===== src/rtl/prbs_frame_ctrl_if.sv =====
// rtl/prbs_frame_ctrl_if.sv - byte stream handshake bundle for the PRBS frame sequencer
interface prbs_frame_ctrl_if;
    logic [7:0] out_data;
    logic       out_valid;
    logic       out_ready;

    modport master (output out_data, output out_valid, input out_ready);
    modport slave  (input out_data, input out_valid, output out_ready);
endinterface


===== src/rtl/prbs_frame_ctrl.sv =====
// rtl/prbs_frame_ctrl.sv - sync header + PRBS15 payload frame sequencer (optional checksum: PRBS_FRAME_CHK_EN)
module prbs_frame_ctrl #(
    parameter logic [31:0] PATTERN = 32'hAABBCCDD,
    parameter logic [14:0] SEED    = 15'h7FFF
) (
    input  logic                      CLK,
    input  logic                      RSTn,
    input  logic                      start,
    input  logic                      abort,
    input  logic [7:0]                sync_reps,
    input  logic [15:0]               payload_len,
    prbs_frame_ctrl_if.master         stream,
    output logic                      busy,
    output logic                      done
);

    typedef enum logic [2:0] {
        ST_IDLE,
        ST_SYNC,
        ST_PAYLOAD,
`ifdef PRBS_FRAME_CHK_EN
        ST_CHK,
`endif
        ST_FINISH
    } state_t;

    state_t      state_q, state_d;
    logic [7:0]  out_data_q, out_data_d;
    logic        out_valid_q, out_valid_d;
    logic        busy_q, busy_d;
    logic        done_q, done_d;
    logic [1:0]  byte_idx_q, byte_idx_d;
    logic [7:0]  rep_cnt_q, rep_cnt_d;
    logic [15:0] pay_cnt_q, pay_cnt_d;
    logic [7:0]  reps_q, reps_d;
    logic [15:0] len_q, len_d;
    logic [14:0] lfsr_q, lfsr_d;
`ifdef PRBS_FRAME_CHK_EN
    logic [7:0]  acc_q, acc_d;
`endif

    logic        accept;
    logic [14:0] lfsr_src;
    logic [7:0]  prbs_byte;
    logic [14:0] prbs_next;

    // Eight serial LFSR steps; the first feedback bit lands in the byte MSB.
    function automatic logic [22:0] prbs_step8(input logic [14:0] s_in);
        logic [14:0] s;
        logic [7:0]  b;
        logic        fb;
        s = s_in;
        b = '0;
        for (int i = 0; i < 8; i++) begin
            fb = s[14] ^ s[13];
            s  = {s[13:0], fb};
            b  = {b[6:0], fb};
        end
        return {b, s};
    endfunction

    function automatic logic [7:0] pat_byte(input logic [1:0] idx);
        case (idx)
            2'd0:    pat_byte = PATTERN[31:24];
            2'd1:    pat_byte = PATTERN[23:16];
            2'd2:    pat_byte = PATTERN[15:8];
            default: pat_byte = PATTERN[7:0];
        endcase
    endfunction

    // lfsr_q holds the state after the byte currently presented, so one
    // 8-step network serves both the frame's first payload byte and every later one.
    assign accept   = out_valid_q && stream.out_ready;
    assign lfsr_src = (state_q == ST_IDLE) ? SEED : lfsr_q;
    assign {prbs_byte, prbs_next} = prbs_step8(lfsr_src);

    // State register and all registered outputs.
    always_ff @(posedge CLK or negedge RSTn) begin
        if (!RSTn) begin
            state_q     <= ST_IDLE;
            out_data_q  <= '0;
            out_valid_q <= 1'b0;
            busy_q      <= 1'b0;
            done_q      <= 1'b0;
            byte_idx_q  <= '0;
            rep_cnt_q   <= '0;
            pay_cnt_q   <= '0;
            reps_q      <= '0;
            len_q       <= '0;
            lfsr_q      <= SEED;
`ifdef PRBS_FRAME_CHK_EN
            acc_q       <= '0;
`endif
        end else begin
            state_q     <= state_d;
            out_data_q  <= out_data_d;
            out_valid_q <= out_valid_d;
            busy_q      <= busy_d;
            done_q      <= done_d;
            byte_idx_q  <= byte_idx_d;
            rep_cnt_q   <= rep_cnt_d;
            pay_cnt_q   <= pay_cnt_d;
            reps_q      <= reps_d;
            len_q       <= len_d;
            lfsr_q      <= lfsr_d;
`ifdef PRBS_FRAME_CHK_EN
            acc_q       <= acc_d;
`endif
        end
    end

    // Next-state and next-output logic; abort overrides everything outside IDLE.
    always_comb begin
        state_d     = state_q;
        out_data_d  = out_data_q;
        out_valid_d = out_valid_q;
        busy_d      = busy_q;
        done_d      = 1'b0;
        byte_idx_d  = byte_idx_q;
        rep_cnt_d   = rep_cnt_q;
        pay_cnt_d   = pay_cnt_q;
        reps_d      = reps_q;
        len_d       = len_q;
        lfsr_d      = lfsr_q;
`ifdef PRBS_FRAME_CHK_EN
        acc_d       = acc_q;
`endif

        case (state_q)
            ST_IDLE: begin
                busy_d      = 1'b0;
                out_valid_d = 1'b0;
                if (start && !abort) begin
                    reps_d     = sync_reps;
                    len_d      = payload_len;
                    lfsr_d     = SEED;
                    busy_d     = 1'b1;
                    byte_idx_d = '0;
                    rep_cnt_d  = '0;
                    pay_cnt_d  = '0;
`ifdef PRBS_FRAME_CHK_EN
                    acc_d      = '0;
`endif
                    if (sync_reps != 8'd0) begin
                        state_d     = ST_SYNC;
                        out_data_d  = pat_byte(2'd0);
                        out_valid_d = 1'b1;
                    end else if (payload_len != 16'd0) begin
                        state_d     = ST_PAYLOAD;
                        out_data_d  = prbs_byte;
                        lfsr_d      = prbs_next;
                        out_valid_d = 1'b1;
                    end else begin
`ifdef PRBS_FRAME_CHK_EN
                        state_d     = ST_CHK;
                        out_data_d  = 8'h00;
                        out_valid_d = 1'b1;
`else
                        state_d     = ST_FINISH;
`endif
                    end
                end
            end

            ST_SYNC: begin
                if (accept) begin
                    if (byte_idx_q == 2'd3) begin
                        byte_idx_d = '0;
                        if (rep_cnt_q == reps_q - 8'd1) begin
                            if (len_q != 16'd0) begin
                                state_d    = ST_PAYLOAD;
                                out_data_d = prbs_byte;
                                lfsr_d     = prbs_next;
                            end else begin
`ifdef PRBS_FRAME_CHK_EN
                                state_d     = ST_CHK;
                                out_data_d  = acc_q;
`else
                                state_d     = ST_FINISH;
                                out_valid_d = 1'b0;
`endif
                            end
                        end else begin
                            rep_cnt_d  = rep_cnt_q + 8'd1;
                            out_data_d = pat_byte(2'd0);
                        end
                    end else begin
                        byte_idx_d = byte_idx_q + 2'd1;
                        out_data_d = pat_byte(byte_idx_q + 2'd1);
                    end
                end
            end

            ST_PAYLOAD: begin
                if (accept) begin
`ifdef PRBS_FRAME_CHK_EN
                    acc_d = acc_q ^ out_data_q;
`endif
                    if (pay_cnt_q == len_q - 16'd1) begin
`ifdef PRBS_FRAME_CHK_EN
                        state_d    = ST_CHK;
                        out_data_d = acc_q ^ out_data_q;
`else
                        state_d     = ST_FINISH;
                        out_valid_d = 1'b0;
`endif
                    end else begin
                        pay_cnt_d  = pay_cnt_q + 16'd1;
                        out_data_d = prbs_byte;
                        lfsr_d     = prbs_next;
                    end
                end
            end

`ifdef PRBS_FRAME_CHK_EN
            ST_CHK: begin
                if (accept) begin
                    state_d     = ST_FINISH;
                    out_valid_d = 1'b0;
                end
            end
`endif

            // Two cycles: first raises done, second drops busy and returns to IDLE.
            ST_FINISH: begin
                out_valid_d = 1'b0;
                if (!done_q) begin
                    done_d = 1'b1;
                end else begin
                    busy_d  = 1'b0;
                    state_d = ST_IDLE;
                end
            end

            default: begin
                state_d     = ST_IDLE;
                out_valid_d = 1'b0;
                busy_d      = 1'b0;
            end
        endcase

        if (abort && (state_q != ST_IDLE)) begin
            state_d     = ST_IDLE;
            out_valid_d = 1'b0;
            busy_d      = 1'b0;
            done_d      = 1'b0;
`ifdef PRBS_FRAME_CHK_EN
            acc_d       = '0;
`endif
        end
    end

    assign stream.out_data  = out_data_q;
    assign stream.out_valid = out_valid_q;
    assign busy             = busy_q;
    assign done             = done_q;

endmodule


===== src/flat_wrapper.sv =====
// flat-port wrapper written by rule: the top's interface ports become plain ports
module prbs_frame_ctrl_flat 
#(
    parameter logic [31:0] PATTERN = 32'hAABBCCDD,
    parameter logic [14:0] SEED    = 15'h7FFF
)
  (CLK, RSTn, start, abort, sync_reps, payload_len, busy, done, stream_out_data, stream_out_valid, stream_out_ready);
  prbs_frame_ctrl_if stream_i ();
  input  logic CLK;
  input  logic RSTn;
  input  logic start;
  input  logic abort;
  input  logic [7:0] sync_reps;
  input  logic [15:0] payload_len;
  output logic busy;
  output logic done;
  output wire logic [$bits(stream_i.out_data)-1:0] stream_out_data;
  output wire logic [$bits(stream_i.out_valid)-1:0] stream_out_valid;
  input wire logic [$bits(stream_i.out_ready)-1:0] stream_out_ready;
  assign stream_out_data = stream_i.out_data;
  assign stream_out_valid = stream_i.out_valid;
  assign stream_i.out_ready = stream_out_ready;
  prbs_frame_ctrl #(.PATTERN(PATTERN), .SEED(SEED)) u_core (.CLK(CLK), .RSTn(RSTn), .start(start), .abort(abort), .sync_reps(sync_reps), .payload_len(payload_len), .stream(stream_i), .busy(busy), .done(done));
endmodule

===== config.mk =====
export PLATFORM = asap7
export DESIGN_NAME = prbs_frame_ctrl_flat
export DESIGN_NICKNAME = d
export VERILOG_FILES = /design/src/rtl/prbs_frame_ctrl_if.sv /design/src/rtl/prbs_frame_ctrl.sv /design/src/flat_wrapper.sv
export SDC_FILE = /design/constraint.sdc
export NUM_CORES = 1
export LEC_CHECK = 0
export BUFFER_PORTS_ARGS = -buffer_cell BUFx4_ASAP7_75t_R
export CAP_MARGIN = 5
export CORE_MARGIN = 1.5
export CORE_UTILIZATION = 48
export CORNER = BC
export CTS_CLUSTER_SIZE = 16
export DETAILED_ROUTE_END_ITERATION = 8
export PLACE_DENSITY = 0.78
export SYNTH_ARGS = -nofsm -noshare
export SYNTH_HDL_FRONTEND = slang
export SYNTH_SLANG_ARGS = --single-unit

===== constraint.sdc =====
# times in ps, capacitances in fF
create_clock -name CLK -period 550 [get_ports CLK]
set_input_delay 27.5 -clock CLK [delete_from_list [all_inputs] [get_ports CLK]]
set_output_delay 27.5 -clock CLK [all_outputs]
set_load 5 [all_outputs]

==> results of run 1 <==
state kept, by name, indices dropped and copies added, names as in the netlist:
register	flops
u_core.busy	1
u_core.byte_idx_q	2
u_core.done	1
u_core.len_q	16
u_core.lfsr_q	15
u_core.pay_cnt_q	16
u_core.rep_cnt_q	8
u_core.reps_q	8
u_core.state_q	2
u_core.stream.out_data	8
u_core.stream.out_valid	1
placed cells by master (no fill, tap or decap), drive strengths merged, types with 21 or more instances in the layout:
master      n
OR4        21
AOI21      26
AND3       22
TIEHI      78
INV        55
NAND2      29
DFFASRHQN  78
OR3        23
AO21       52
BUF        70
NOR2       30
AND2       26
power groups by stage:
stage / clock, W / sequential (W) / combinational, W
floorplan: 0 / 0.000375 / 0.000686
CTS: 0.000150 / 0.000404 / 0.000714
detailed placement: 0 / 0.000410 / 0.000710
global route: 0.000157 / 0.000412 / 0.000744
finish: 0.000148 / 0.000404 / 0.000716
global placement: 0 / 0.000407 / 0.000700
per-stage QoR:
stage	util (%)	total power (W)	instances	setup slack (ps)
after global placement	53.8	0.00111	726	185
after global routing	56.0	0.00131	761	163
final	56.0	0.00127	761	174
after CTS	56.0	0.00127	761	176
after floorplan	-	0.00106	625	254
after detailed placement	53.8	0.00112	726	180
per-layer routing:
layer | part of all wire (%) | GRT usage (%) | vias to the layer above | routed length [um]
M4 | 10 | 2.39 | 31 | 147
M5 | 2.1 | 1.93 | 0 | 30
M3 | 47 | 13.5 | 338 | 693
M7 | 0 | 0 | - | 0
M2 | 40 | 18.1 | 3039 | 589
M1 | - | - | 2083 | -
M6 | 0 | 0 | 0 | 0
worst max-delay path, stage by stage, from the launching register on:
cell and delay, ps:
DFFASRHQNx1 78, NAND2x1 39, OR3x1 75, AO21x1 37, OR2x2 18, AO211x2 21
OR5x1 44, XOR2x2 29, AND2x2 14
area by class of cell:
class	instances	share of cell area, %
multi-input cells	387	48.4
tie cells	78	3.88
well taps	92	3.05
clock inverters	5	0.780
clock buffers	11	1.51
flip-flops and latches	78	33.7
repair buffers	59	6.21
inverters	51	2.54
logic make-up (layout without fill, tap and decap cells):
| kind of cell | after synthesis | in the layout | share of synthesized area (%) |
|---|---|---|---|
| buf+inv | 82 | 126 | 6.33 |
| compound gates | 152 | 152 | 22.0 |
| other cells | 1 | 78 | 0.0568 |
| flops | 78 | 78 | 38.4 |
| simple gates | 195 | 195 | 24.9 |
| xor+xnor | 40 | 40 | 8.33 |
worst max path at each step:
stage / end / slack (ps) / cells past startpoint
6_report: u_core.rep_cnt_q[6] / 174 / 8
5_1_grt: u_core.rep_cnt_q[6] / 163 / 8
4_1_cts: u_core.rep_cnt_q[6] / 176 / 8
3_5_place_dp: u_core.rep_cnt_q[6] / 180 / 8
3_3_place_gp: u_core.rep_cnt_q[6] / 185 / 8
2_1_floorplan: u_core.lfsr_q[11] / 254 / 11
==> key figures, run 1 <==
Status
  – Outcome: complete, no violations

STA
  – Final clock skew: 3.43 ps
  – Final setup fails: 0
  – Minimum clock period: 376 ps
  – Achievable frequency: 2.66 GHz
  – Least-Margin Pin Slew: 181 ps
  – TNS Setup: 0 ps
  – Unrepaired setup endpoints after global routing: no
  – Relative slew slack: 43.3%
  – WHS: 1.63 ps
  – Tcrit/Tclk final: 68.3%
  – Hold Vio Cnt, Final: 0
  – Max Slew Vio Count: 0

Logic synthesis
  – Top cells by count, synth: DFFASRHQNx1 (78), AO21x1 (51), INVx1 (51)
  – Synth warn: 1
  – Largest cells by area after synthesis: DFFASRHQNx1 (38%), AO21x1 (5.8%), XNOR2x2 (4.2%), XOR2x2 (4.2%), AOI21x1 (3.9%)
  – Unique cell type count in the Yosys netlist: 39
  – Main synth FF type: DFFASRHQNx1
  – Count leader, synth: DFFASRHQNx1
  – Post-synth top area cell: DFFASRHQNx1
  – Avg Cell Area, Syn: 0.140 sq um
  – Synthesized flop and latch total: 78
  – Post-synthesis instance area: 77.0 sq um
  – Mapped Cells: 548
  – Sequential area share after synthesis: 38.4%
  – Ys async rst share: 100%
  – Top cell type's share of synthesized area: 38.4%

Die
  – Initial Utilization: 49.0%
  – Num ports: 40
  – Die ar.: 245 sq um
  – Num rows: 46
  – Die width: 15.7 um
  – Die height: 15.7 um
  – Core Area: 157 sq um

Pwr
  – Worst vdd ir: 3.41 mV
  – PD cells: 14400 nW/um^2
  – Sw Share: 43.5%
  – Internal power: 0.000717 W
  – Part of the power in registers: 31.9%
  – Proportion of power drawn by the clock network: 11.7%
  – Pleak: 46.1 nW
  – Logic pwr share: 56.4%
  – Psw: 0.000551 W

Global route
  – Vias in the first global route: 4935
  – Total track usage: 7.34%
  – Largest net degree at the start of global routing: 79
  – First-pass GRT wire length: 2380 um
  – GRT overflow: 0

Layout
  – ANT cells: 0
  – Final instance area: 87.8 sq um
  – Fillers: 761
  – Share of layout cells above drive strength 1: 30.3%
  – Nets@finish: 693
  – Multi-input logic area: 42.5 sq um
  – Area growth syn-to-layout: 14.1%
  – Reg area: 29.6 sq um

Worst setup path
  – Worst Path Arrival: 411 ps
  – Startpoint Class: flop
  – Critical Path RT: 585 ps
  – Critical path origin: u_core.state_q[0]
  – RR Endpoint: u_core.rep_cnt_q[6]
  – Largest fanout on the critical path: 25
  – FF-to-FF setup slack: 174 ps
  – Crit Path Category: flop to flop
  – R2r startpoint: u_core.state_q[0]
  – Worst R2R Path Depth: 8
  – Worst setup EP type: flop

Min path
  – Hold Crit Class: input pin to async pin

Clocking
  – Max Root-Sink Buffers: 2
  – CTS tree: done
  – Num CTS Buffers: 9
  – Htree depth: 3
  – Skew-Pair Late Insertion Delay: 49 ps
  – PostCTS Resize Cnt: 0
  – Setup Fix Bufs, Post-CTS: 0
  – Worst-path clk slew: 19 ps
  – CTS sink cnt: 78
  – Root Driver: BUFx4
  – Post-CTS Hold Buffers: 19

Drt
  – Total Wirelength: 1460 um
  – Via count: 5491
  – Vias per cell: 7.22
  – 1st-iter DRT viols: 133
  – DRT Pass-1 Iters: 4
  – DR WL/cell: 1.92 um
  – Remaining DRCs: 0
  – Antenna-violating nets left: 0

Placement
  – Placed cell areas: 84.4 sq um
  – Routability congestion estimate: 0.568
  – DP HPWL: 1100 um
  – IO buf count: 39

Job
  – Max-Cap Viols: 0
No activity file was read; power rests on OpenSTA's default activity.
==> inputs of run 2 (changes only) <==
--- a/config.mk
+++ b/config.mk
@@ -5,6 +5,7 @@
 export SDC_FILE = /design/constraint.sdc
 export NUM_CORES = 1
 export LEC_CHECK = 0
+export ABC_AREA = 1
 export BUFFER_PORTS_ARGS = -buffer_cell BUFx4_ASAP7_75t_R
 export CAP_MARGIN = 5
 export CORE_MARGIN = 1.5
@@ -12,7 +13,7 @@
 export CORNER = BC
 export CTS_CLUSTER_SIZE = 16
 export DETAILED_ROUTE_END_ITERATION = 8
-export PLACE_DENSITY = 0.78
+export PLACE_DENSITY = 0.8
 export SYNTH_ARGS = -nofsm -noshare
 export SYNTH_HDL_FRONTEND = slang
 export SYNTH_SLANG_ARGS = --single-unit
==> constraint.sdc (replaced) <==
# times in ps, capacitances in fF
create_clock -name CLK -period 337 [get_ports CLK]
set_input_delay 16.85 -clock CLK [delete_from_list [all_inputs] [get_ports CLK]]
set_output_delay 16.85 -clock CLK [all_outputs]
set_load 5 [all_outputs]
==> key figures, run 2 <==
Status
  – Outcome: complete, no violations

Clocking
  – Post-CTS Hold Buffers: 39
  – Setup Fix Bufs, Post-CTS: 0
  – Skew-Pair Late Insertion Delay: 49 ps
  – Worst-path clk slew: 22 ps
  – Root Driver: BUFx4
  – Num CTS Buffers: 9
  – CTS sink cnt: 78
  – Htree depth: 3
  – CTS tree: done
  – PostCTS Resize Cnt: 0
  – Max Root-Sink Buffers: 2

Global route
  – Largest net degree at the start of global routing: 79
  – M3 usage: 16.0%
  – Gr busiest metal: M3
  – Vias in the first global route: 5680
  – GRT overflow: 0
  – M2 Usage GRT: 15.9%
  – First-pass GRT wire length: 2710 um
  – Total track usage: 7.44%
  – Routing usage on M4: 1.29%

Worst setup path
  – Slowest CP cell: DFFASRHQNx1
  – Critical Path RT: 372 ps
  – Worst setup EP type: flop
  – Startpoint Class: flop
  – Worst Path Arrival: 341 ps
  – Largest stage delay on the critical path: 59 ps
  – Crit-path cells: NAND2x1 -> INVx1 -> NAND3x2 -> NOR2x2 -> NAND2x1 -> OAI21x1 -> NAND2x1 -> NOR2x2 -> NAND2x2 -> OAI21x1 -> AOI21x1 -> BUFx6f -> NAND2x2 -> NAND2x2
  – Crit Path Category: flop to flop
  – Largest fanout on the critical path: 7

STA
  – Achievable frequency: 3.27 GHz
  – Hold Vio Cnt, Final: 0
  – Relative slew slack: 45.2%
  – Least-Margin Pin Slew: 175 ps
  – Minimum clock period: 306 ps
  – Final setup fails: 0
  – Final clock skew: 3.81 ps
  – WHS: 4.17 ps
  – Tcrit/Tclk final: 90.8%
  – Max Slew Vio Count: 0
  – Unrepaired setup endpoints after global routing: no
  – TNS Setup: 0 ps

Logic synthesis
  – Unique cell type count in the Yosys netlist: 32
  – Synth warn: 1
  – Post-synthesis instance area: 87.9 sq um
  – Mapped Cells: 687
  – Top cell type's share of synthesized area: 33.6%
  – Largest cells by area after synthesis: DFFASRHQNx1 (34%), NAND2x1 (12%), OAI21x1 (9.2%), NOR2x1 (6.3%), AO21x1 (5.6%)
  – Top cells by count, synth: NAND2x1 (124), INVx1 (95), DFFASRHQNx1 (78)
  – Post-synth top area cell: DFFASRHQNx1
  – Sequential area share after synthesis: 33.6%
  – Synthesized flop and latch total: 78
  – Ys async rst share: 100%
  – Avg Cell Area, Syn: 0.128 sq um
  – Main synth FF type: DFFASRHQNx1
  – Count leader, synth: NAND2x1

Drt
  – M4 WL: 107 um
  – Total Wirelength: 1650 um
  – Via count: 6133
  – DR WL/cell: 1.75 um
  – Antenna-violating nets left: 0
  – 1st-iter DRT viols: 127
  – Remaining DRCs: 0
  – M3 wire len: 878 um
  – WL M2: 599 um
  – DRT Pass-1 Iters: 4
  – Vias per cell: 6.49

Die
  – Initial Utilization: 49.2%
  – Die height: 16.5 um
  – Num ports: 40
  – Core Area: 179 sq um
  – Die width: 16.5 um
  – Die ar.: 273 sq um
  – Num rows: 49

Placement
  – DP HPWL: 1210 um
  – IO buf count: 39
  – Routability congestion estimate: 0.559

Layout
  – Commonest cells after routing, fill and taps aside: NAND2x1 (124), INVx1 (95), DFFASRHQNx1 (78), TIEHIx1 (78), OAI21x1 (69)
  – Commonest non-fill, non-tap cell in the layout: NAND2x1
  – ANT cells: 0
  – Share of layout cells above drive strength 1: 23.3%
  – Fillers: 953
  – Area growth syn-to-layout: 16.4%
  – Largest regs: u_core.len_q: 16 flops, u_core.pay_cnt_q: 16 flops, u_core.lfsr_q: 15 flops
  – Nets@finish: 871

Pwr
  – PD cells: 24800 nW/um^2
  – Worst vdd ir: 6.25 mV
  – Pleak: 53.8 nW

Job
  – Max-Cap Viols: 0

Min path
  – Hold Crit Class: input pin to flop
[run 2: critical path: cells and delay by family, from the launching register on]
kind / cells / cell delay [ps]
AO/OA/AOI/OAI: 3 / 58
flip-flops: 1 / 59
AND/OR/NAND/NOR: 9 / 126
buffers and inverters: 2 / 43
[run 2: final timing paths]
path / startpoint / cells after the start / slack, ps / endpoint
max in group asynchronous: RSTn / 2 / 257 / u_core.lfsr_q[2]
worst min register to register: u_core.rep_cnt_q[2] / 1 / 42 / u_core.rep_cnt_q[2]
worst min-delay path: payload_len[2] / 4 / 4 / u_core.len_q[2]
worst max-delay path: u_core.len_q[4] / 14 / 31 / u_core.pay_cnt_q[5]
worst max register to register: u_core.len_q[4] / 14 / 31 / u_core.pay_cnt_q[5]
min in group asynchronous: RSTn / 2 / 5 / u_core.pay_cnt_q[3]
[run 2: kinds of logic after synthesis]
| kind of cell | count (synthesis) | share of synthesized area, % |
|---|---|---|
| other | 1 | 0.0498 |
| buffers and inverters | 122 | 7.38 |
| XOR/XNOR | 33 | 6.09 |
| AND/OR/NAND/NOR | 288 | 33.0 |
| flip-flops | 78 | 33.6 |
| AO/OA/AOI/OAI | 165 | 19.9 |
[run 2: stage by stage]
step	worst slack (ps)	cells	util, %	power [W]	cell area (sq um)
global route	20.9	945	57.3	0.00263	102
floorplan	51.1	764	-	0.00209	91.2
CTS	33.2	945	57.3	0.00255	102
detailed placement	38.7	890	54.4	0.00226	97.2
global placement	38.3	890	54.4	0.00225	97.2
finish	31.0	945	57.3	0.00254	102
[run 2: area by class of cell]
| cell class | count | area [sq um] | share of cell area (%) |
|---|---|---|---|
| well taps | 98 | 2.86 | 2.79 |
| clock inverters | 4 | 0.612 | 0.599 |
| inverters | 100 | 4.46 | 4.36 |
| repair buffers | 89 | 7.96 | 7.78 |
| clock buffers | 12 | 1.62 | 1.58 |
| tie cells | 78 | 3.41 | 3.34 |
| flip-flops and latches | 78 | 29.6 | 28.9 |
| multi-input cells | 486 | 51.8 | 50.6 |
[run 2: power breakdown]
| part | internal (W) | switching, W |
|---|---|---|
| clock | 0.000133 | 0.000139 |
| sequential | 0.000502 | 0.000150 |
| combinational | 0.000637 | 0.000978 |
| total | 0.00127 | 0.00127 |
[run 2: metal layers]
layer	vias up	share of wire [%]
M1	2405	-
M2	3365	36
M3	294	53
M4	69	6.5
M5	0	4.1
M6	0	0
M7	-	0
==> inputs of run 3 (changes only) <==
--- a/config.mk
+++ b/config.mk
@@ -8,6 +8,7 @@
 export ABC_AREA = 1
 export BUFFER_PORTS_ARGS = -buffer_cell BUFx4_ASAP7_75t_R
 export CAP_MARGIN = 5
+export CORE_ASPECT_RATIO = 1.25
 export CORE_MARGIN = 1.5
 export CORE_UTILIZATION = 48
 export CORNER = BC
==> key figures, run 3 (synthesized netlist as in run 2, its figures left out) <==
Layout
  – Share of layout cells above drive strength 1: 23.1%
  – Fillers: 922
  – Commonest cells after routing, fill and taps aside: NAND2x1 (124), INVx1 (95), DFFASRHQNx1 (78), TIEHIx1 (78), OAI21x1 (69)
  – Area growth syn-to-layout: 16.0%
  – Largest regs: u_core.len_q: 16 flops, u_core.pay_cnt_q: 16 flops, u_core.lfsr_q: 15 flops
  – Commonest non-fill, non-tap cell in the layout: NAND2x1
  – Nets@finish: 869
  – ANT cells: 0

Job
  – Max-Cap Viols: 0

Drt
  – Total Wirelength: 1670 um
  – Antenna-violating nets left: 0
  – M3 wire len: 954 um
  – Via count: 6057
  – Remaining DRCs: 0
  – DR WL/cell: 1.75 um
  – Vias per cell: 6.34
  – M4 WL: 107 um
  – WL M2: 540 um
  – DRT Pass-1 Iters: 4
  – 1st-iter DRT viols: 140

Pwr
  – PD cells: 24500 nW/um^2
  – Worst vdd ir: 5.17 mV
  – Pleak: 53.3 nW
  – Design Power: 0.00250 W

Global route
  – First-pass GRT wire length: 2680 um
  – Vias in the first global route: 5734
  – GRT overflow: 0
  – Largest net degree at the start of global routing: 79
  – Total track usage: 7.51%

STA
  – TNS Setup: 0 ps
  – Unrepaired setup endpoints after global routing: no
  – Final setup fails: 0
  – WHS: 3.90 ps
  – Final clock skew: 3.79 ps
  – Hold Vio Cnt, Final: 0
  – Achievable frequency: 3.26 GHz
  – Tcrit/Tclk final: 90.9%
  – Max Slew Vio Count: 0
  – Relative slew slack: 42.7%
  – Least-Margin Pin Slew: 183 ps
  – Minimum clock period: 306 ps

Min path
  – Hold Crit Class: input pin to flop
  – Hold path depth: 3

Placement
  – Routability congestion estimate: 0.553
  – DP HPWL: 1240 um
  – IO buf count: 39

Die
  – Num ports: 40
  – Die ar.: 274 sq um
  – Die width: 15.1 um
  – Die height: 18.1 um
  – Initial Utilization: 49.1%
  – Core Area: 179 sq um
  – Num rows: 55

Clocking
  – Worst-path clk slew: 19 ps
  – Num CTS Buffers: 9
  – Htree depth: 3
  – Root Driver: BUFx4
  – Skew-Pair Late Insertion Delay: 49 ps
  – CTS sink cnt: 78
  – Max Root-Sink Buffers: 2
  – CTS tree: done

Worst setup path
  – Largest fanout on the critical path: 38
  – Slowest CP cell: DFFASRHQNx1
  – Crit path max-delay family: simple AND/OR/NAND/NOR gates
  – Critical path depth: 12
  – Critical Path RT: 371 ps
  – Most used cell, CP: NAND2x1
  – Startpoint Class: flop
  – Buf/Inv on CP: 1
  – Crit-path cells: NAND2x2 -> NOR2x2 -> NAND2x1 -> XOR2x2 -> XOR2x1 -> NAND2x1 -> NOR2x1 -> NAND3x1 -> AOI21x1 -> BUFx6f -> OAI21x1 -> NAND2x1
  – Worst Path Arrival: 340 ps
  – Worst setup EP type: flop
  – Largest stage delay on the critical path: 57 ps
  – Crit Path Category: flop to flop
  – Worst R2R Path Depth: 12

Status
  – Outcome: complete, no violations
run 3: cell types whose count changed in the layout (fill, tap and decap cells not counted), sizes merged:
cell and change:
INV +1, CKINVDC -1, BUF -2
run 3: final cells by class:
| class | instances | area, sq um | area share [%] |
|---|---|---|---|
| Clock buffer | 12 | 1.46 | 1.43 |
| Clock inverter | 4 | 0.335 | 0.329 |
| Inverter | 100 | 4.46 | 4.38 |
| Multi-Input combinational cell | 486 | 51.8 | 50.8 |
| Sequential cell | 78 | 29.6 | 29.0 |
| Tap cell | 110 | 3.21 | 3.15 |
| Tie cell | 78 | 3.41 | 3.35 |
| Timing Repair Buffer | 87 | 7.71 | 7.57 |
run 3: routing by layer:
layer	share of wire [%]	vias up	global-route usage (%)
M7	0	-	0
M6	0	0	0
M5	4.1	0	2.39
M4	6.4	52	1.29
M3	57	283	17.8
M2	32	3323	14.6
M1	-	2399	-
run 3: stage by stage:
stage | worst slack, ps | cell area, sq um | cells | util (%)
detailed placement | 36.5 | 97.2 | 899 | 54.4
global placement | 39.1 | 97.2 | 899 | 54.4
floorplan | 51.1 | 91.2 | 764 | -
global route | 21.3 | 102 | 955 | 57.0
CTS | 32.2 | 102 | 953 | 56.9
finish | 30.6 | 102 | 955 | 57.0
run 3: what timing repair did:
| action | CTS | global route |
|---|---|---|
| setup buffers | 0 | 0 |
| gates resized for setup | 0 | 0 |
| hold endpoints to repair | 36 | 14 |
| hold buffers | 38 | 2 |
run 3: worst reg2reg max path, stage by stage, from the launching register on:
cell         delay (ps)
DFFASRHQNx1          57
NAND2x2              23
NOR2x2               21
NAND2x1              13
XOR2x2               28
XOR2x1               16
NAND2x1               9
NOR2x1               16
NAND3x1              14
AOI21x1              12
BUFx6f               20
OAI21x1              50
NAND2x1              13
run 3: final timing paths:
check | start | end | slack, ps
max | u_core.len_q[1] | u_core.lfsr_q[5] | 31
min | abort | u_core.done | 4
max reg2reg | u_core.len_q[1] | u_core.lfsr_q[5] | 31
min reg2reg | u_core.rep_cnt_q[2] | u_core.rep_cnt_q[2] | 42
max in group asynchronous | RSTn | u_core.lfsr_q[7] | 224
min in group asynchronous | RSTn | u_core.len_q[4] | 20
run 3: power breakdown:
part           switching [W]  leakage (nW)  internal, W
sequential          0.000150          8.64     0.000502
clock               0.000132          1.43     0.000115
combinational       0.000975          43.3     0.000626
total                0.00126          53.3      0.00124
